<file path="src/rtl/app_ui_pkg.sv">
// Shared types and helpers for the push-button/switch UI block.
package app_ui_pkg;

    typedef struct packed {
        logic held;
        logic press;
        logic released;
    } key_evt_t;

    localparam int SYNC_STAGES = 2;

    function automatic int debounce_width(input int cycles);
        return (cycles < 1) ? 1 : $clog2(cycles + 1);
    endfunction

endpackage

</file>
<file path="src/rtl/app_ui_debounce.sv">
// One key: pin synchroniser, counter debounce, registered held/press/release events.
// Latency: SYNC_STAGES + DEBOUNCE_CYCLES cycles from pin edge to held/pulse; no backpressure.
// Auto-repeat press pulses only when APP_UI_AUTOREPEAT_EN is defined.
module app_ui_debounce
    import app_ui_pkg::*;
#(
    parameter int DEBOUNCE_CYCLES = 50000,
    parameter int REPEAT_DELAY    = 25000000,
    parameter int REPEAT_PERIOD   = 5000000
) (
    input  logic     clock,
    input  logic     reset_n,
    input  logic     key_n,
    output key_evt_t evt
);

    localparam int            CW       = debounce_width(DEBOUNCE_CYCLES);
    localparam logic [CW-1:0] CNT_LAST = CW'(DEBOUNCE_CYCLES - 1);

    logic [SYNC_STAGES-1:0] sync;
    logic                   stable;
    logic [CW-1:0]          cnt;
    logic                   raw;

    assign raw = sync[SYNC_STAGES-1];

`ifdef APP_UI_AUTOREPEAT_EN
    localparam int            RMAX    = (REPEAT_DELAY > REPEAT_PERIOD) ? REPEAT_DELAY : REPEAT_PERIOD;
    localparam int            RW      = debounce_width(RMAX);
    localparam logic [RW-1:0] RD_LAST = RW'(REPEAT_DELAY - 1);
    localparam logic [RW-1:0] RP_LAST = RW'(REPEAT_PERIOD - 1);

    logic [RW-1:0] rcnt;
    logic          rphase;
`endif

    always_ff @(posedge clock or negedge reset_n) begin
        if (!reset_n) begin
            sync   <= '1;
            stable <= 1'b1;
            cnt    <= '0;
            evt    <= '0;
`ifdef APP_UI_AUTOREPEAT_EN
            rcnt   <= '0;
            rphase <= 1'b0;
`endif
        end else begin
            sync         <= {sync[SYNC_STAGES-2:0], key_n};
            evt.press    <= 1'b0;
            evt.released <= 1'b0;

            if (raw == stable) begin
                cnt <= '0;
            end else if (cnt == CNT_LAST) begin
                stable       <= raw;
                cnt          <= '0;
                evt.held     <= ~raw;
                evt.press    <= ~raw;
                evt.released <= raw;
            end else if (cnt != '1) begin
                cnt <= cnt + 1'b1;
            end

`ifdef APP_UI_AUTOREPEAT_EN
            // An accepted transition restarts the schedule and wins over a coincident repeat.
            if (raw != stable && cnt == CNT_LAST) begin
                rcnt   <= '0;
                rphase <= 1'b0;
            end else if (!stable) begin
                if (rcnt == (rphase ? RP_LAST : RD_LAST)) begin
                    rcnt      <= '0;
                    rphase    <= 1'b1;
                    evt.press <= 1'b1;
                end else begin
                    rcnt <= rcnt + 1'b1;
                end
            end
`endif
        end
    end

endmodule

</file>
<file path="src/rtl/app_ui_keypad.sv">
// N-key debounced keypad with switch capture per press and per-key toggle flags.
// Latency: 2 (reset release) / 2 + DEBOUNCE_CYCLES from pin edge to pulse; no backpressure.
// Build option APP_UI_AUTOREPEAT_EN adds held-key auto-repeat press pulses.
module app_ui_keypad
    import app_ui_pkg::*;
#(
    parameter int N_KEYS          = 2,
    parameter int SW_W            = 4,
    parameter int DEBOUNCE_CYCLES = 50000,
    parameter int RESET_VALUE     = 11,
    parameter int REPEAT_DELAY    = 25000000,
    parameter int REPEAT_PERIOD   = 5000000
) (
    input  logic                   clock,
    input  logic                   reset_n,
    input  logic [N_KEYS-1:0]      key_n,
    input  logic [SW_W-1:0]        sw,
    output logic [N_KEYS-1:0]      key_held,
    output logic [N_KEYS-1:0]      key_press,
    output logic [N_KEYS-1:0]      key_release,
    output logic [N_KEYS-1:0]      key_toggle,
    output logic [N_KEYS*SW_W-1:0] key_value
);

    localparam logic [SW_W-1:0] RST_SLOT = SW_W'(RESET_VALUE);

    logic [1:0]                       rst_pipe;
    logic                             rst_n_int;
    logic [SYNC_STAGES-1:0][SW_W-1:0] sw_sync;
    key_evt_t                         evt [N_KEYS];

    // Reset asserts asynchronously but releases on a clock edge.
    always_ff @(posedge clock or negedge reset_n) begin
        if (!reset_n) rst_pipe <= '0;
        else          rst_pipe <= {rst_pipe[0], 1'b1};
    end
    assign rst_n_int = rst_pipe[1];

    for (genvar k = 0; k < N_KEYS; k++) begin : g_key
        app_ui_debounce #(
            .DEBOUNCE_CYCLES (DEBOUNCE_CYCLES),
            .REPEAT_DELAY    (REPEAT_DELAY),
            .REPEAT_PERIOD   (REPEAT_PERIOD)
        ) u_deb (
            .clock   (clock),
            .reset_n (rst_n_int),
            .key_n   (key_n[k]),
            .evt     (evt[k])
        );
        assign key_held[k]    = evt[k].held;
        assign key_press[k]   = evt[k].press;
        assign key_release[k] = evt[k].released;
    end

    always_ff @(posedge clock or negedge rst_n_int) begin
        if (!rst_n_int) begin
            sw_sync    <= '0;
            key_toggle <= '0;
            for (int k = 0; k < N_KEYS; k++) key_value[k*SW_W +: SW_W] <= RST_SLOT;
        end else begin
            sw_sync <= {sw_sync[SYNC_STAGES-2:0], sw};
            for (int k = 0; k < N_KEYS; k++) begin
                if (key_press[k]) begin
                    key_value[k*SW_W +: SW_W] <= sw_sync[SYNC_STAGES-1];
                    key_toggle[k]             <= ~key_toggle[k];
                end
            end
        end
    end

endmodule
</file>
<file path="config.mk">
export PLATFORM = ihp-sg13g2
export DESIGN_NAME = app_ui_keypad
export DESIGN_NICKNAME = d
export VERILOG_FILES = /design/src/rtl/app_ui_pkg.sv /design/src/rtl/app_ui_debounce.sv /design/src/rtl/app_ui_keypad.sv
export SDC_FILE = /design/constraint.sdc
export NUM_CORES = 1
export LEC_CHECK = 0
export BUFFER_PORTS_ARGS = -buffer_cell sg13g2_buf_1
export CAP_MARGIN = 20
export CORE_MARGIN = 25
export CORE_UTILIZATION = 25
export DETAILED_ROUTE_END_ITERATION = 6
export PLACE_DENSITY = 0.5
export SETUP_SLACK_MARGIN = 0.1
export SLEW_MARGIN = 15
export SYNTH_ARGS = -nofsm -noshare
export SYNTH_HDL_FRONTEND = slang
export SYNTH_SLANG_ARGS = --single-unit
</file>
<file path="constraint.sdc">
create_clock -name clock -period 3.45 [get_ports clock]
set_input_delay 0.1725 -clock clock [delete_from_list [all_inputs] [get_ports clock]]
set_output_delay 0.1725 -clock clock [all_outputs]
set_load 0.1 [all_outputs]
</file>
<file path="ihp-sg13g2_excerpts/config.mk">
# From ihp-sg13g2/config.mk (excerpt)
# A value set with ?= is a default, which the design's own settings replace.
export DONT_USE_CELLS += \
sg13g2_lgcp_1 \
sg13g2_sighold \
sg13g2_slgcp_1 \
sg13g2_dfrbp_2
export IO_PLACER_V ?= Metal2
export IO_PLACER_H ?= Metal3
export CORE_MARGIN ?= 17.5
export PLACE_DENSITY ?= 0.65
export MIN_ROUTING_LAYER    ?= Metal2
export MAX_ROUTING_LAYER    ?= Metal5
</file>
<file path="ihp-sg13g2_excerpts/tech.lef">
# From ihp-sg13g2/lef/sg13g2_tech.lef (excerpt)
LAYER Metal2
  TYPE ROUTING ;
  DIRECTION VERTICAL ;
  PITCH 0.48 ;
  WIDTH 0.20 ;
END Metal2
LAYER Metal3
  TYPE ROUTING ;
  DIRECTION HORIZONTAL ;
  PITCH 0.42 ;
  WIDTH 0.20 ;
END Metal3
LAYER Metal4
  TYPE ROUTING ;
  DIRECTION VERTICAL ;
  PITCH 0.48 ;
  WIDTH 0.20 ;
END Metal4
LAYER Metal5
  TYPE ROUTING ;
  DIRECTION HORIZONTAL ;
  PITCH 0.42 ;
  WIDTH 0.20 ;
END Metal5
# From ihp-sg13g2/lef/sg13g2_stdcell.lef (excerpt)
SITE CoreSite
  CLASS CORE ;
  SIZE 0.48 BY 3.78 ;
END CoreSite
</file>
<file path="ihp-sg13g2_excerpts/setRC.tcl">
# From ihp-sg13g2/setRC.tcl (excerpt)
# kohm/um and pF/um, for estimates until the routed wires are extracted.
set_layer_rc -layer Metal2 -resistance 2.53519E-03 -capacitance 1.69121E-04
set_layer_rc -layer Metal3 -resistance 1.54329E-03 -capacitance 1.82832E-04
set_layer_rc -layer Metal4 -resistance 6.31424E-04 -capacitance 1.66454E-04
set_layer_rc -layer Metal5 -resistance 6.84051E-04 -capacitance 8.57431E-05
set_wire_rc -signal -resistance 2.07259E-03 -capacitance 1.73072E-04
set_wire_rc -clock -resistance 2.48603E-03 -capacitance 1.44812E-04
</file>
<file path="ihp-sg13g2_excerpts/cells.lib">
/* Parts of the Liberty data used for synthesis and timing (excerpt, values as in the source). It
   holds, for a selection of cell families, the type with the most instances after synthesis of the
   first run. Some cells of the worst setup path after layout of the first run are included. Delay
   tables are given for some arcs of that path, cut to the rows and columns near its slews and
   loads. Where several tables fit an arc's edges, the slowest sets its delay; tables that set no
   delay on this path are left out. The other tables are samples, cut to their first index points.
   Other cells, attributes and tables are omitted. */
/* ihp-sg13g2/lib/sg13g2_stdcell_typ_1p20V_25C.lib */
library (sg13g2_stdcell_typ_1p20V_25C) {
  delay_model : table_lookup;
  capacitive_load_unit (1,pf);
  leakage_power_unit : "1pW";
  time_unit : "1ns";
  voltage_unit : "1V";
  input_threshold_pct_fall : 50;
  input_threshold_pct_rise : 50;
  nom_temperature : 25;
  nom_voltage : 1.2;
  output_threshold_pct_fall : 50;
  output_threshold_pct_rise : 50;
  slew_lower_threshold_pct_fall : 20;
  slew_lower_threshold_pct_rise : 20;
  slew_upper_threshold_pct_fall : 80;
  slew_upper_threshold_pct_rise : 80;
  operating_conditions (sg13g2_stdcell_typ_1p20V_25C) {
    process : 1;
    temperature : 25;
    voltage : 1.2;
  }
  lu_table_template (TIMING_DELAY_7x7ds1) {
    variable_1 : input_net_transition;
    variable_2 : total_output_net_capacitance;
  }
  power_lut_template (passive_POWER_7x1ds1) {
    variable_1 : input_transition_time;
  }
  cell (sg13g2_a21oi_1) {
    area : 9.072;
    cell_leakage_power : 114.477;
    pin (Y) {
      direction : "output";
      function : "!((A1*A2)+B1)";
      max_capacitance : 0.3;
    }
    pin (A1) {
      direction : "input";
      capacitance : 0.00301392;
      rise_capacitance : 0.00298592;
      fall_capacitance : 0.00304192;
    }
    pin (A2) {
      direction : "input";
      capacitance : 0.00304949;
      rise_capacitance : 0.00309582;
      fall_capacitance : 0.00300316;
    }
    pin (B1) {
      direction : "input";
      capacitance : 0.00287829;
      rise_capacitance : 0.0029488;
      fall_capacitance : 0.00280779;
    }
  }
  cell (sg13g2_and2_1) {
    area : 9.072;
    pin (X) {
      direction : "output";
      function : "(A*B)";
      max_capacitance : 0.3;
      timing () {
        related_pin : "B";
        timing_sense : positive_unate;
        timing_type : combinational;
        cell_fall (TIMING_DELAY_7x7ds1) {
          index_1 ("0.0186, 0.0966");
          index_2 ("0.001, 0.0234");
          values ( \
            "0.0614448, 0.117965", \
            "0.0973659, 0.155017" \
          );
        }
      }
    }
    pin (A) {
      direction : "input";
      capacitance : 0.00254256;
      rise_capacitance : 0.00254437;
      fall_capacitance : 0.00254074;
    }
    pin (B) {
      direction : "input";
      capacitance : 0.00253612;
      rise_capacitance : 0.0025895;
      fall_capacitance : 0.00248274;
    }
  }
  cell (sg13g2_and4_1) {
    area : 14.5152;
    pin (X) {
      direction : "output";
      function : "(A*B*C*D)";
      max_capacitance : 0.3;
      timing () {
        related_pin : "A";
        timing_sense : positive_unate;
        timing_type : combinational;
        cell_rise (TIMING_DELAY_7x7ds1) {
          index_1 ("0.0186, 0.0966");
          index_2 ("0.0234, 0.039");
          values ( \
            "0.19665, 0.242218", \
            "0.227413, 0.2729" \
          );
        }
      }
    }
    pin (A) {
      direction : "input";
      capacitance : 0.00236977;
      rise_capacitance : 0.0023564;
      fall_capacitance : 0.00238314;
    }
    pin (B) {
      direction : "input";
      capacitance : 0.00249579;
      rise_capacitance : 0.00253026;
      fall_capacitance : 0.00246131;
    }
    pin (C) {
      direction : "input";
      capacitance : 0.00249119;
      rise_capacitance : 0.00253497;
      fall_capacitance : 0.00244741;
    }
    pin (D) {
      direction : "input";
      capacitance : 0.00249915;
      rise_capacitance : 0.00255237;
      fall_capacitance : 0.00244592;
    }
  }
  cell (sg13g2_dfrbpq_1) {
    area : 48.9888;
    cell_leakage_power : 510.516;
    pin (Q) {
      direction : "output";
      function : "IQ";
      max_capacitance : 0.3;
      timing () {
        related_pin : "CLK";
        timing_sense : non_unate;
        timing_type : rising_edge;
        cell_rise (TIMING_DELAY_7x7ds1) {
          index_1 ("0.0186, 0.0966, 0.174");
          index_2 ("0.001, 0.0234");
          values ( \
            "0.156312, 0.221556", \
            "0.193883, 0.259702", \
            "0.219552, 0.28525" \
          );
        }
      }
    }
    pin (CLK) {
      direction : "input";
      capacitance : 0.00276968;
      rise_capacitance : 0.00296935;
      fall_capacitance : 0.00253673;
      internal_power () {
        rise_power (passive_POWER_7x1ds1) {
          index_1 ("0.0186, 0.0966, 0.174");
          values ( \
            "0.0110468, 0.0106605, 0.0106869" \
          );
        }
      }
    }
    pin (D) {
      direction : "input";
      capacitance : 0.00141962;
      rise_capacitance : 0.00140953;
      fall_capacitance : 0.00142972;
    }
    pin (RESET_B) {
      direction : "input";
      capacitance : 0.00508666;
      rise_capacitance : 0.00509659;
      fall_capacitance : 0.00507838;
    }
    ff (IQ,IQN) {
      clear : "RESET_B'";
      clocked_on : "CLK";
      next_state : "D";
    }
  }
  cell (sg13g2_mux2_1) {
    area : 18.144;
    pin (X) {
      direction : "output";
      function : "(!S*A0)+(S*A1)";
      max_capacitance : 0.3;
      timing () {
        related_pin : "S";
        timing_sense : negative_unate;
        timing_type : combinational;
        when : "(A0 * !A1)";
        cell_fall (TIMING_DELAY_7x7ds1) {
          index_1 ("0.0966, 0.174, 0.3294");
          index_2 ("0.001, 0.0234");
          values ( \
            "0.171992, 0.237997", \
            "0.193266, 0.259153", \
            "0.223782, 0.289763" \
          );
        }
      }
    }
    pin (A0) {
      direction : "input";
      capacitance : 0.00278055;
      rise_capacitance : 0.00282301;
      fall_capacitance : 0.00273808;
    }
    pin (A1) {
      direction : "input";
      capacitance : 0.00288461;
      rise_capacitance : 0.0029269;
      fall_capacitance : 0.00284232;
    }
    pin (S) {
      direction : "input";
      capacitance : 0.00505031;
      rise_capacitance : 0.00509659;
      fall_capacitance : 0.00500403;
    }
  }
  cell (sg13g2_nand2_1) {
    area : 7.2576;
    cell_leakage_power : 81.2456;
    pin (Y) {
      direction : "output";
      function : "!(A*B)";
      max_capacitance : 0.3;
    }
    pin (A) {
      direction : "input";
      capacitance : 0.00288593;
      rise_capacitance : 0.00292764;
      fall_capacitance : 0.00284422;
    }
    pin (B) {
      direction : "input";
      capacitance : 0.00297812;
      rise_capacitance : 0.00309603;
      fall_capacitance : 0.0028602;
    }
  }
  cell (sg13g2_nand4_1) {
    area : 10.8864;
    pin (Y) {
      direction : "output";
      function : "!(A*B*C*D)";
      max_capacitance : 0.3;
      timing () {
        related_pin : "D";
        timing_sense : negative_unate;
        timing_type : combinational;
        cell_fall (TIMING_DELAY_7x7ds1) {
          index_1 ("0.0186, 0.0966, 0.174");
          index_2 ("0.0234, 0.039, 0.0648");
          values ( \
            "0.26089, 0.383439, 0.585524", \
            "0.289985, 0.412895, 0.615797", \
            "0.313436, 0.436884, 0.639755" \
          );
        }
      }
    }
    pin (A) {
      direction : "input";
      capacitance : 0.00287103;
      rise_capacitance : 0.00290247;
      fall_capacitance : 0.00283958;
    }
    pin (B) {
      direction : "input";
      capacitance : 0.00301034;
      rise_capacitance : 0.00310698;
      fall_capacitance : 0.00291369;
    }
    pin (C) {
      direction : "input";
      capacitance : 0.00302907;
      rise_capacitance : 0.00313842;
      fall_capacitance : 0.00291972;
    }
    pin (D) {
      direction : "input";
      capacitance : 0.00299934;
      rise_capacitance : 0.00312127;
      fall_capacitance : 0.00287742;
    }
  }
  cell (sg13g2_nor3_2) {
    area : 16.3296;
    pin (Y) {
      direction : "output";
      function : "!(A+B+C)";
      max_capacitance : 0.6;
      timing () {
        related_pin : "C";
        timing_sense : negative_unate;
        timing_type : combinational;
        cell_rise (TIMING_DELAY_7x7ds1) {
          index_1 ("0.3294, 0.6408");
          index_2 ("0.001, 0.0468, 0.078");
          values ( \
            "0.103388, 0.372808, 0.514885", \
            "0.131708, 0.469908, 0.631673" \
          );
        }
      }
    }
    pin (A) {
      direction : "input";
      capacitance : 0.00575969;
      rise_capacitance : 0.00569391;
      fall_capacitance : 0.00582547;
    }
    pin (B) {
      direction : "input";
      capacitance : 0.0057518;
      rise_capacitance : 0.00575015;
      fall_capacitance : 0.00575344;
    }
    pin (C) {
      direction : "input";
      capacitance : 0.00557185;
      rise_capacitance : 0.00574315;
      fall_capacitance : 0.00540054;
    }
  }
}
</file>
Use of the excerpt's cells after synthesis of the first run
{"cell": "dfrbpq_1", "count": 64, "total_area_um2": 3135.3}
{"cell": "a21oi_1", "count": 24, "total_area_um2": 217.7}
{"cell": "nand2_1", "count": 20, "total_area_um2": 145.2}
{"cell": "nand4_1", "count": 6, "total_area_um2": 65.3}
{"cell": "mux2_1", "count": 5, "total_area_um2": 90.7}
{"cell": "and4_1", "count": 5, "total_area_um2": 72.6}
{"cell": "and2_1", "count": 4, "total_area_um2": 36.3}
{"cell": "nor3_2", "count": 3, "total_area_um2": 49.0}
{"cell": "other types (20)", "count": 129, "total_area_um2": 1239.2}
{"cell": "total", "count": 260, "total_area_um2": 5051.3}

Worst setup path after layout of the first run, arc by arc
Loads are pin plus wire capacitance. Wire resistance can move a delay away from a plain table lookup.
{"block": "layout_path_start", "path_type": "register to register", "launch_clock_arrival_ns": 0.3001}
{"cell": "dfrbpq_1", "pins": "CLK to Q", "edge_in_out": "rise to rise", "input_wire_delay_ns": 0.0000, "input_transition_ns": 0.0262, "load_cap_pF": 0.0184, "arc_delay_ns": 0.2104, "t_out_ns": 0.5105}
{"cell": "and4_1", "pins": "A to X", "edge_in_out": "rise to rise", "input_wire_delay_ns": 0.0002, "input_transition_ns": 0.0822, "load_cap_pF": 0.0324, "arc_delay_ns": 0.2475, "t_out_ns": 0.7582}
{"cell": "nand4_1", "pins": "D to Y", "edge_in_out": "rise to fall", "input_wire_delay_ns": 0.0007, "input_transition_ns": 0.1476, "load_cap_pF": 0.0330, "arc_delay_ns": 0.3810, "t_out_ns": 1.1399}
{"cell": "nor3_2", "pins": "C to Y", "edge_in_out": "fall to rise", "input_wire_delay_ns": 0.0004, "input_transition_ns": 0.3809, "load_cap_pF": 0.0072, "arc_delay_ns": 0.1463, "t_out_ns": 1.2866}
{"cell": "mux2_1", "pins": "S to X", "edge_in_out": "rise to fall", "input_wire_delay_ns": 0.0001, "input_transition_ns": 0.1285, "load_cap_pF": 0.0030, "arc_delay_ns": 0.1865, "t_out_ns": 1.4732}
{"cell": "and2_1", "pins": "B to X", "edge_in_out": "fall to fall", "input_wire_delay_ns": 0.0000, "input_transition_ns": 0.0352, "load_cap_pF": 0.0019, "arc_delay_ns": 0.0713, "t_out_ns": 1.5445}
{"block": "layout_path_end", "arrival_ns": 1.5445, "required_ns": 3.6319, "path_slack_ns": 2.0874}

==> results of run 1 <==
-- kinds of logic (layout without fill, tap and decap cells) --
logic type             count (synthesis)  count (layout)
XOR/XNOR                              17              17
AND/OR/NAND/NOR                      111             111
multiplexers                           5               5
other                                  1               1
buffers and inverters                 25              81
AO/OA/AOI/OAI                         37              37
flip-flops                            64              64
-- timing repair --
| action | 4_1_cts | 5_1_grt |
|---|---|---|
| endpoints found under the hold margin | 6 | 0 |
| setup endpoints to repair | 0 | 0 |
| hold buffers | 6 | 0 |
-- worst max path at each step --
stage               slack, ns  cells past startpoint                     end                   from
floorplan                2.02                      0   g_key[0].u_deb.cnt[0]            rst_pipe[1]
global placement         2.12                      5  g_key[1].u_deb.cnt[10]  g_key[1].u_deb.cnt[0]
detailed placement       2.10                      5  g_key[1].u_deb.cnt[12]  g_key[1].u_deb.cnt[1]
CTS                      2.09                      5   g_key[1].u_deb.cnt[9]  g_key[1].u_deb.cnt[1]
global route             1.93                      5   g_key[0].u_deb.cnt[2]  g_key[0].u_deb.cnt[0]
finish                   2.09                      5  g_key[1].u_deb.cnt[12]  g_key[1].u_deb.cnt[1]
-- cells in the mapped netlist (all sizes together), types with 3 or more instances --
master and instances:
xnor2 13, dfrbpq 64, inv 19, nand2 20
a21oi 24, and4 5, nand3 15, buf 6
nand3b 3, xor2 4, nand4 6, nand2b 7
nor3 17, nor2 19, a21o 3, and3 4
and2 4, nor4 7, mux2 5, nor2b 4
o21ai 9
-- state kept, by name, summed over array words and instances (netlist names) --
name,cells
sw_sync,8
g_key.u_deb.cnt,32
key_toggle,2
g_key.u_deb.sync,4
rst_pipe,2
g_key.u_deb.stable,2
key_value,8
g_key.u_deb.evt,6
-- power breakdown --
part,internal (mW),switching [mW],total [mW]
registers,1.01,0.00605,1.02
clock network,0.693,0.259,0.952
logic,0.0113,0.0164,0.0277
total,1.72,0.281,2.00
-- area by class of cell --
class | count | area (sq um)
Fill cell | 1290 | 13700
Sequential cell | 64 | 3140
Multi-Input combinational cell | 170 | 1740
Timing Repair Buffer | 45 | 381
Clock buffer | 17 | 749
Tie cell | 1 | 7.26
Inverter | 19 | 103
-- through the flow --
stage	utilization (%)	worst slack [ns]	power, mW	cells
3_5_place_dp	26.6	2.10	1.05	293
3_3_place_gp	26.6	2.12	1.05	293
5_1_grt	30.9	1.93	2.06	316
4_1_cts	30.9	2.09	2.02	316
6_report	30.9	2.09	2.00	316
2_1_floorplan	-	2.02	1.04	260
-- routing by layer --
metal / vias up / part of all wire, %
Metal5: - / 0
Metal3: 19 / 46
Metal1: 1058 / -
Metal4: 0 / 0.82
Metal2: 932 / 53
-- placed cells by master, fill, tap and decap left out, types with 4 or more instances in the layout --
cell type	instances
dfrbpq_1	64
buf_1	39
a21oi_1	24
nand2_1	20
inv_1	19
nor2_1	19
buf_16	16
nand3_1	15
nor3_1	14
xnor2_1	13
o21ai_1	9
nand2b_1	7
nand4_1	6
dlygate4sd3_1	6
and4_1	5
nor4_1	5
mux2_1	5
and2_1	4
nor2b_1	4
xor2_1	4
==> key figures, run 1 <==
Floorplan
  – Die width: 192 um
  – Die height: 192 um
  – CORE AREA: 19,800 sq um
  – Die area: 36,900 sq um
  – Rows: 37
  – Io pins: 24
  – Initial Utilization: 25.5%
  – # Taps: 0

Clock network
  – Worst-Skew Late Latency: 0.30 ns
  – Total CTS buffers: 17
  – CTS clk-pin slew, worst paths: 0.03 ns
  – Sink Count: 64
  – Clock Root Buffer: buf_8
  – Worst-case clock buffer depth: 2
  – Setup bufs post-CTS: 0
  – H-tree depth: 4
  – CTS tree: built
  – CTS resizes: 0

Timing
  – Slew at the pin closest to its max-slew limit: 0.440 ns
  – Hold violation total from the final report: 0
  – Slew headroom: 82.5%
  – Hold WS: 0.0600 ns
  – Setup violations, final: 0
  – Achievable Freq: 734 MHz
  – Max-fanout violation count: 1
  – Max Transition Viols Final: 0
  – Unrepaired setup endpoints after global routing: false
  – Clk_skew: 0.0229 ns
  – Min Tclk post-route: 1.36 ns
  – Fin crit share: 39.5%
  – Setup tns final: 0 ns

Routing
  – WL Metal3: 3540 um
  – Post-route ant nets: 0
  – Starting DRT DRC Count: 130
  – Metal4 Wirelength: 63 um
  – Vias/cell: 6.36
  – Post-Route WL: 7700 um
  – DR pass1 iterations: 4
  – DRC: 0
  – Wl on Metal2: 4100 um
  – WL per Instance: 24.4 um
  – Routed vias: 2,009

Layout
  – Synthesis-to-layout area growth: 21.1%
  – Fin area: 6120 sq um
  – # diodes: 0
  – Nets: 326
  – Fraction of layout cells with a size suffix above 1: 7.28%

Worst setup path
  – Crit path capture type: flip-flop
  – FF-to-FF Start: g_key[1].u_deb.cnt[1]
  – CP cell instances: and4_1 -> nand4_1 -> nor3_2 -> mux2_1 -> and2_1
  – Slowest CP cell: nand4_1
  – Startpoint types: flip-flop
  – CP delay by family, top: simple AND/OR/NAND/NOR gates
  – Max incr delay on CP: 0.38 ns
  – Setup slack of the most critical reg-to-reg path: 2.09 ns
  – R2R cell count: 5
  – Reg2reg end: g_key[1].u_deb.cnt[12]
  – CP Max Fanout: 7
  – Req. time, crit path: 3.63 ns
  – Bufs and invs on worst path: 0
  – Crit path kind: reg2reg
  – Data arrival, critical path: 1.54 ns

Synthesis
  – Synth warnings: 1
  – Post-synthesis cell count: 260
  – XOR/XNOR Fraction of Synth Area: 4.89%
  – Top cells by area, synth: dfrbpq_1 62%, a21oi_1 4.3%, xnor2_1 3.7%
  – Syn Nets: 268
  – Post-synthesis sequential area ratio: 62.1%
  – Simple-Gate Fraction of Synth Area: 20.9%
  – Mux cell area share after synthesis: 1.80%
  – Primary FF master, synth: dfrbpq_1
  – Compound-Gate Fraction of Synth Area: 6.90%
  – Largest family of logic cells by synthesized area: simple AND/OR/NAND/NOR gates
  – FF+latch count, synth: 64
  – Synth Area per Inst: 19.4 sq um
  – Yosys cell types: 28
  – Cell Area, Synth: 5050 sq um
  – Area share of the largest cell type after synthesis: 62.1%
  – Dominant cell type by area after synthesis: dfrbpq_1

Global routing
  – Total GRT Usage: 3.09%
  – Vias in the first global route: 2,069
  – First-pass GRT wire length: 12,600 um
  – Grt Metal2 use: 7.70%
  – Initial antenna violation count: 0
  – Pin count of the biggest net entering global routing: 17
  – Metal4 Use GR: 0%
  – GRT busiest layer: Metal2
  – Metal3 Usage GRT: 4.96%
  – Gr ovfl total: 0

Power
  – Pwr Density: 327 nW/um^2
  – Pleak: 892 nW
  – Peak supply drop: 0.00348 V

Placement
  – Routability congestion estimate: 0.492
  – Area post-placement: 5270 sq um
  – Dpl hpwl: 5650 um
  – IO buf count: 23

Run status
  – Status: finished, violations left
  – Failing checks: fanout limit

Min path
  – Type of the worst min-delay path: in2async

Flow run
  – Max-cap violations: 0
Power figures use the tool's default switching activity.
==> run 2: changes to the inputs <==
==> constraint.sdc (replaced) <==
create_clock -name clock -period 1.35 [get_ports clock]
set_input_delay 0.0675 -clock clock [delete_from_list [all_inputs] [get_ports clock]]
set_output_delay 0.0675 -clock clock [all_outputs]
set_load 0.1 [all_outputs]
==> key figures, run 2 (synthesized netlist as in run 1, its figures left out) <==
Run status
  – Status: finished, violations left
  – Failing checks: fanout limit

Global routing
  – Pin count of the biggest net entering global routing: 17
  – Vias in the first global route: 2,211
  – Total GRT Usage: 3.21%
  – First-pass GRT wire length: 13,200 um
  – Initial antenna violation count: 0
  – Gr ovfl total: 0

Placement
  – Dpl hpwl: 5830 um
  – Routability congestion estimate: 0.490
  – IO buf count: 23

Layout
  – Nets: 347
  – Fraction of layout cells with a size suffix above 1: 8.52%
  – Commonest non-fill, non-tap cells in the layout: 69 x buf_1, 63 x dfrbpq_1, 24 x a21oi_1
  – Synthesis-to-layout area growth: 26.8%
  – Largest register FFs: 32
  – Area occupied by registers: 3140 sq um
  – Largest Register: g_key.u_deb.cnt
  – Commonest non-fill, non-tap cell in the layout: buf_1
  – Largest registers: g_key.u_deb.cnt x32, key_value x8, sw_sync x8
  – Multi-input gate area: 1740 sq um
  – Filler cell count: 1,296
  – # diodes: 0

Clock network
  – CTS tree: built
  – Worst-Skew Late Latency: 0.29 ns
  – Worst-case clock buffer depth: 2
  – Total CTS buffers: 17
  – Clock Root Buffer: buf_8
  – Sink Count: 64
  – H-tree depth: 4
  – CTS clk-pin slew, worst paths: 0.03 ns

Timing
  – Achievable Freq: 853 MHz
  – Hold violation total from the final report: 0
  – Setup violations, final: 0
  – Max-fanout violation count: 1
  – Min Tclk post-route: 1.17 ns
  – Slew at the pin closest to its max-slew limit: 0.436 ns
  – Setup tns final: 0 ns
  – Slew headroom: 82.6%
  – Max Transition Viols Final: 0
  – Fin crit share: 86.9%
  – Unrepaired setup endpoints after global routing: true
  – Hold WS: 0.189 ns
  – Clk_skew: 0.00714 ns

Worst setup path
  – Startpoint types: flip-flop
  – CP Max Fanout: 8
  – Data arrival, critical path: 1.33 ns
  – Crit path kind: reg2reg
  – Crit path capture type: flip-flop
  – Req. time, crit path: 1.51 ns

Routing
  – Post-Route WL: 7980 um
  – Starting DRT DRC Count: 117
  – Routed vias: 2,098
  – DR pass1 iterations: 4
  – WL per Instance: 22.7 um
  – Post-route ant nets: 0
  – Vias/cell: 5.96
  – DRC: 0

Power
  – Logic gate share of total power: 1.5%
  – Clock power share: 49.1%
  – Pwr Density: 822 nW/um^2
  – Peak supply drop: 0.0110 V
  – Net Sw Frac: 14.2%
  – Pleak: 872 nW
  – Internal power: 4.52 mW
  – Part of the power in registers: 49.4%
  – Net switching power: 749 uW

Floorplan
  – CORE AREA: 19,800 sq um
  – Die area: 36,900 sq um
  – Die height: 192 um
  – Initial Utilization: 25.5%
  – Rows: 37
  – Io pins: 24
  – Die width: 192 um
  – # Taps: 0

Flow run
  – Max-cap violations: 0

Min path
  – Type of the worst min-delay path: reg2reg
==> run 2: changes by cell type in the layout (fill, tap and decap cells not counted) <==
cell,delta
buf_2,+4
buf_1,+30
and4_1,-1
dlygate4sd3_1,+1
and4_2,+1
dfrbpq_2,+1
dfrbpq_1,-1
buf_4,+1
==> run 2: critical path, cell delays in order (launching register included) <==
cell and delay, ns:
dfrbpq_1 0.20, and4_1 0.22, and4_2 0.27, nand3_1 0.12
mux2_1 0.15, nor2b_1 0.08
==> run 2: final timing paths <==
| kind | from | endpoint | slack (ns) | cells after the start |
|---|---|---|---|---|
| worst max-delay path | g_key[1].u_deb.cnt[0] | g_key[1].u_deb.cnt[14] | 0.18 | 5 |
| worst min-delay path | sw_sync[1] | sw_sync[5] | 0.19 | 0 |
| worst max register to register | g_key[1].u_deb.cnt[0] | g_key[1].u_deb.cnt[14] | 0.18 | 5 |
| worst min register to register | sw_sync[1] | sw_sync[5] | 0.19 | 0 |
| max in group asynchronous | rst_pipe[1] | sw_sync[1] | 0.58 | 2 |
| min in group asynchronous | rst_pipe[1] | g_key[1].u_deb.sync[0] | 0.31 | 0 |
==> run 2: metal layers <==
metal / vias to the layer above / track usage [%] / routed length [um]
Metal1: 1117 / - / -
Metal2: 942 / 7.98 / 4280
Metal3: 39 / 5.17 / 3560
Metal4: 0 / 0 / 141
Metal5: - / 0 / 0
==> run 2: timing repair <==
| action | CTS | global route |
|---|---|---|
| setup buffers | 2 | 7 |
| resized for setup | 0 | 4 |
| hold endpoints to repair | 8 | 0 |
| setup endpoints to repair | 9 | 20 |
| pin swaps | 2 | 3 |
| hold buffers | 7 | 0 |
==> run 2: through the flow <==
stage	cells	utilization (%)	cell area, sq um	power (mW)	setup WS (ns)
finish	352	32.4	6410	5.26	0.177
global route	352	32.4	6410	5.41	0.0868
CTS	345	32.0	6340	5.32	0.133
detailed placement	304	27.0	5350	2.69	0.0259
global placement	304	27.0	5350	2.69	0.117
floorplan	260	-	5050	2.66	0.149
==> run 2: area by class of cell <==
cell class	count	area share (%)
repair buffers	66	8.69
inverters	19	1.61
tie cells	1	0.113
flip-flops and latches	64	49.0
clock buffers	32	13.4
multi-input cells	170	27.2
==> run 2: power groups by stage <==
stage	sequential (mW)	clock (mW)	combinational, mW
2_1_floorplan	2.64	0	0.0221
3_3_place_gp	2.62	0	0.0658
3_5_place_dp	2.62	0	0.0654
4_1_cts	2.60	2.64	0.0789
5_1_grt	2.60	2.72	0.0874
6_report	2.60	2.58	0.0769
==> run 3: changes to the inputs <==
--- a/config.mk
+++ b/config.mk
@@ -15,4 +15,5 @@
 export SLEW_MARGIN = 15
 export SYNTH_ARGS = -nofsm -noshare
 export SYNTH_HDL_FRONTEND = slang
+export SYNTH_HIERARCHICAL = 1
 export SYNTH_SLANG_ARGS = --single-unit
==> key figures, run 3 <==
Power
  – Peak supply drop: 0.00927 V
  – Pwr Density: 821 nW/um^2
  – Pleak: 879 nW

Synthesis
  – Synth top cells by count: 64 x dfrbpq_1, 30 x a21oi_1, 24 x o21ai_1, 20 x inv_1, 20 x nor2_1
  – Yosys cell types: 26
  – Most numerous cell in the Yosys netlist: dfrbpq_1
  – Syn Nets: 273
  – Primary FF master, synth: dfrbpq_1
  – FF+latch count, synth: 64
  – Area share of the largest cell type after synthesis: 61.7%
  – Cell Area, Synth: 5080 sq um
  – Synth warnings: 5
  – Top cells by area, synth: dfrbpq_1 62%, a21oi_1 5.4%, o21ai_1 4.3%
  – Synth Area per Inst: 19.2 sq um
  – Post-synthesis cell count: 265
  – Dominant cell type by area after synthesis: dfrbpq_1
  – Post-synthesis sequential area ratio: 61.7%

Routing
  – Wl on Metal2: 4380 um
  – WL per Instance: 22.9 um
  – Post-Route WL: 8160 um
  – DRC: 0
  – Routed vias: 2,136
  – DR pass1 iterations: 4
  – Metal4 Wirelength: 102 um
  – Post-route ant nets: 0
  – Starting DRT DRC Count: 67
  – Vias/cell: 6.00
  – WL Metal3: 3680 um

Clock network
  – CTS tree: built
  – Clock Root Buffer: buf_8
  – CTS clk-pin slew, worst paths: 0.03 ns
  – H-tree depth: 4
  – Worst-case clock buffer depth: 2
  – Worst-Skew Late Latency: 0.29 ns
  – Total CTS buffers: 17
  – Sink Count: 64

Floorplan
  – Die area: 37,100 sq um
  – Io pins: 24
  – Rows: 37
  – Initial Utilization: 25.6%
  – # Taps: 0
  – Die width: 193 um
  – Die height: 193 um
  – CORE AREA: 19,900 sq um

Timing
  – Max-fanout violation count: 1
  – Min Tclk post-route: 1.16 ns
  – Max Transition Viols Final: 0
  – Unrepaired setup endpoints after global routing: true
  – Achievable Freq: 865 MHz
  – Setup violations, final: 0
  – Hold WS: 0.191 ns
  – Slew at the pin closest to its max-slew limit: 0.431 ns
  – Slew headroom: 82.8%
  – Clk_skew: 0.0111 ns
  – Setup tns final: 0 ns
  – Fin crit share: 85.7%
  – Hold violation total from the final report: 0

Global routing
  – Gr ovfl total: 0
  – Initial antenna violation count: 0
  – Pin count of the biggest net entering global routing: 17
  – Total GRT Usage: 3.21%
  – Vias in the first global route: 2,262
  – First-pass GRT wire length: 13,300 um

Run status
  – Failing checks: fanout limit
  – Status: finished, violations left

Layout
  – Nets: 351
  – Fraction of layout cells with a size suffix above 1: 7.58%
  – Final Util: 32.3%
  – Fin area: 6420 sq um
  – Largest Register: g_key.u_deb/cnt
  – Largest registers: g_key.u_deb/cnt x32, key_value x8, sw_sync x8
  – Commonest non-fill, non-tap cell in the layout: buf_1
  – Largest register FFs: 32
  – # diodes: 0
  – Commonest non-fill, non-tap cells in the layout: 66 x buf_1, 62 x dfrbpq_1, 30 x a21oi_1
  – Synthesis-to-layout area growth: 26.3%

Worst setup path
  – Most common cell on crit path: nor3_1
  – Max incr delay on CP: 0.27 ns
  – Startpoint types: flip-flop
  – Req. time, crit path: 1.53 ns
  – Crit path capture type: flip-flop
  – CP Max Fanout: 6
  – CP cell instances: nand4_1 -> buf_1 -> nor3_1 -> and4_1 -> nor3_1
  – Slowest CP cell: nor3_1
  – Data arrival, critical path: 1.34 ns
  – CP startpoint: g_key[1].u_deb/cnt[0]
  – FF-to-FF Start: g_key[1].u_deb/cnt[0]
  – Crit path kind: reg2reg

Min path
  – Type of the worst min-delay path: reg2reg
  – HP Start: sw_sync[0]

Placement
  – Area post-placement: 5380 sq um
  – Dpl hpwl: 6050 um
  – IO buf count: 23
  – Routability congestion estimate: 0.486

Flow run
  – Max-cap violations: 0
## run 3: changes by cell type after synthesis, moves of 3 or more
cell,change
nand2b_1,-3
nand3_1,-5
buf_1,-3
nor3_2,-3
nand2_1,-12
and4_1,+3
and3_1,-3
xnor2_1,-9
or2_1,+6
a21oi_1,+6
or3_1,+8
o21ai_1,+15
nand4_1,+6
## run 3: area by class of cell
type | instances | area [sq um]
Clock buffer | 32 | 858
Fill cell | 1288 | 13500
Inverter | 20 | 109
Multi-Input combinational cell | 174 | 1760
Sequential cell | 64 | 3140
Tie cell | 1 | 7.26
Timing Repair Buffer | 65 | 548
## run 3: critical path, delay by kind of cell (launching register included)
| family | cells | cell delay (ns) |
|---|---|---|
| buf+inv | 1 | 0.13 |
| flops | 1 | 0.23 |
| simple gates | 4 | 0.70 |
## run 3: final timing paths
kind / depth (start not counted) / endpoint / slack (ns)
max: 5 / g_key[1].u_deb/cnt[14] / 0.19
max in group asynchronous: 2 / g_key[0].u_deb/cnt[9] / 0.62
max reg2reg: 5 / g_key[1].u_deb/cnt[14] / 0.19
min reg2reg: 0 / sw_sync[4] / 0.19
min in group asynchronous: 0 / g_key[0].u_deb/cnt[12] / 0.32
min: 0 / sw_sync[4] / 0.19
## run 3: power by group
| group | internal (mW) | total (mW) | switching [mW] |
|---|---|---|---|
| clock network | 1.89 | 2.60 | 0.702 |
| logic | 0.0308 | 0.0747 | 0.0439 |
| registers | 2.59 | 2.60 | 0.0163 |
## run 3: timing repair
action                                 in CTS  in global routing
resized for setup                           0                  4
hold buffers                                7                  0
setup buffers                               2                  4
pin swaps                                   1                  3
endpoints found under the hold margin       8                  0
setup endpoints to repair                   6                 19
## run 3: cell families after synthesis
family | count (synthesis) | synth area share [%]
simple gates | 104 | 20.0
compound gates | 58 | 10.7
other cells | 1 | 0.143
xor+xnor | 8 | 2.28
buf+inv | 26 | 3.78
flops | 64 | 61.7
mux | 4 | 1.43
## run 3: per-layer routing
metal	track usage [%]	share of wire [%]	up-vias
Metal4	0.0727	1.3	0
Metal3	5.34	45	21
Metal5	0	0	-
Metal2	7.67	54	941
Metal1	-	-	1174
## run 3: stage by stage
| step | std cells | worst slack [ns] | total power, mW |
|---|---|---|---|
| global placement | 311 | 0.0830 | 2.69 |
| detailed placement | 311 | 0.0719 | 2.69 |
| CTS | 352 | 0.118 | 5.32 |
| global route | 356 | 0.0976 | 5.43 |
| finish | 356 | 0.193 | 5.27 |
| floorplan | 265 | 0.285 | 2.65 |
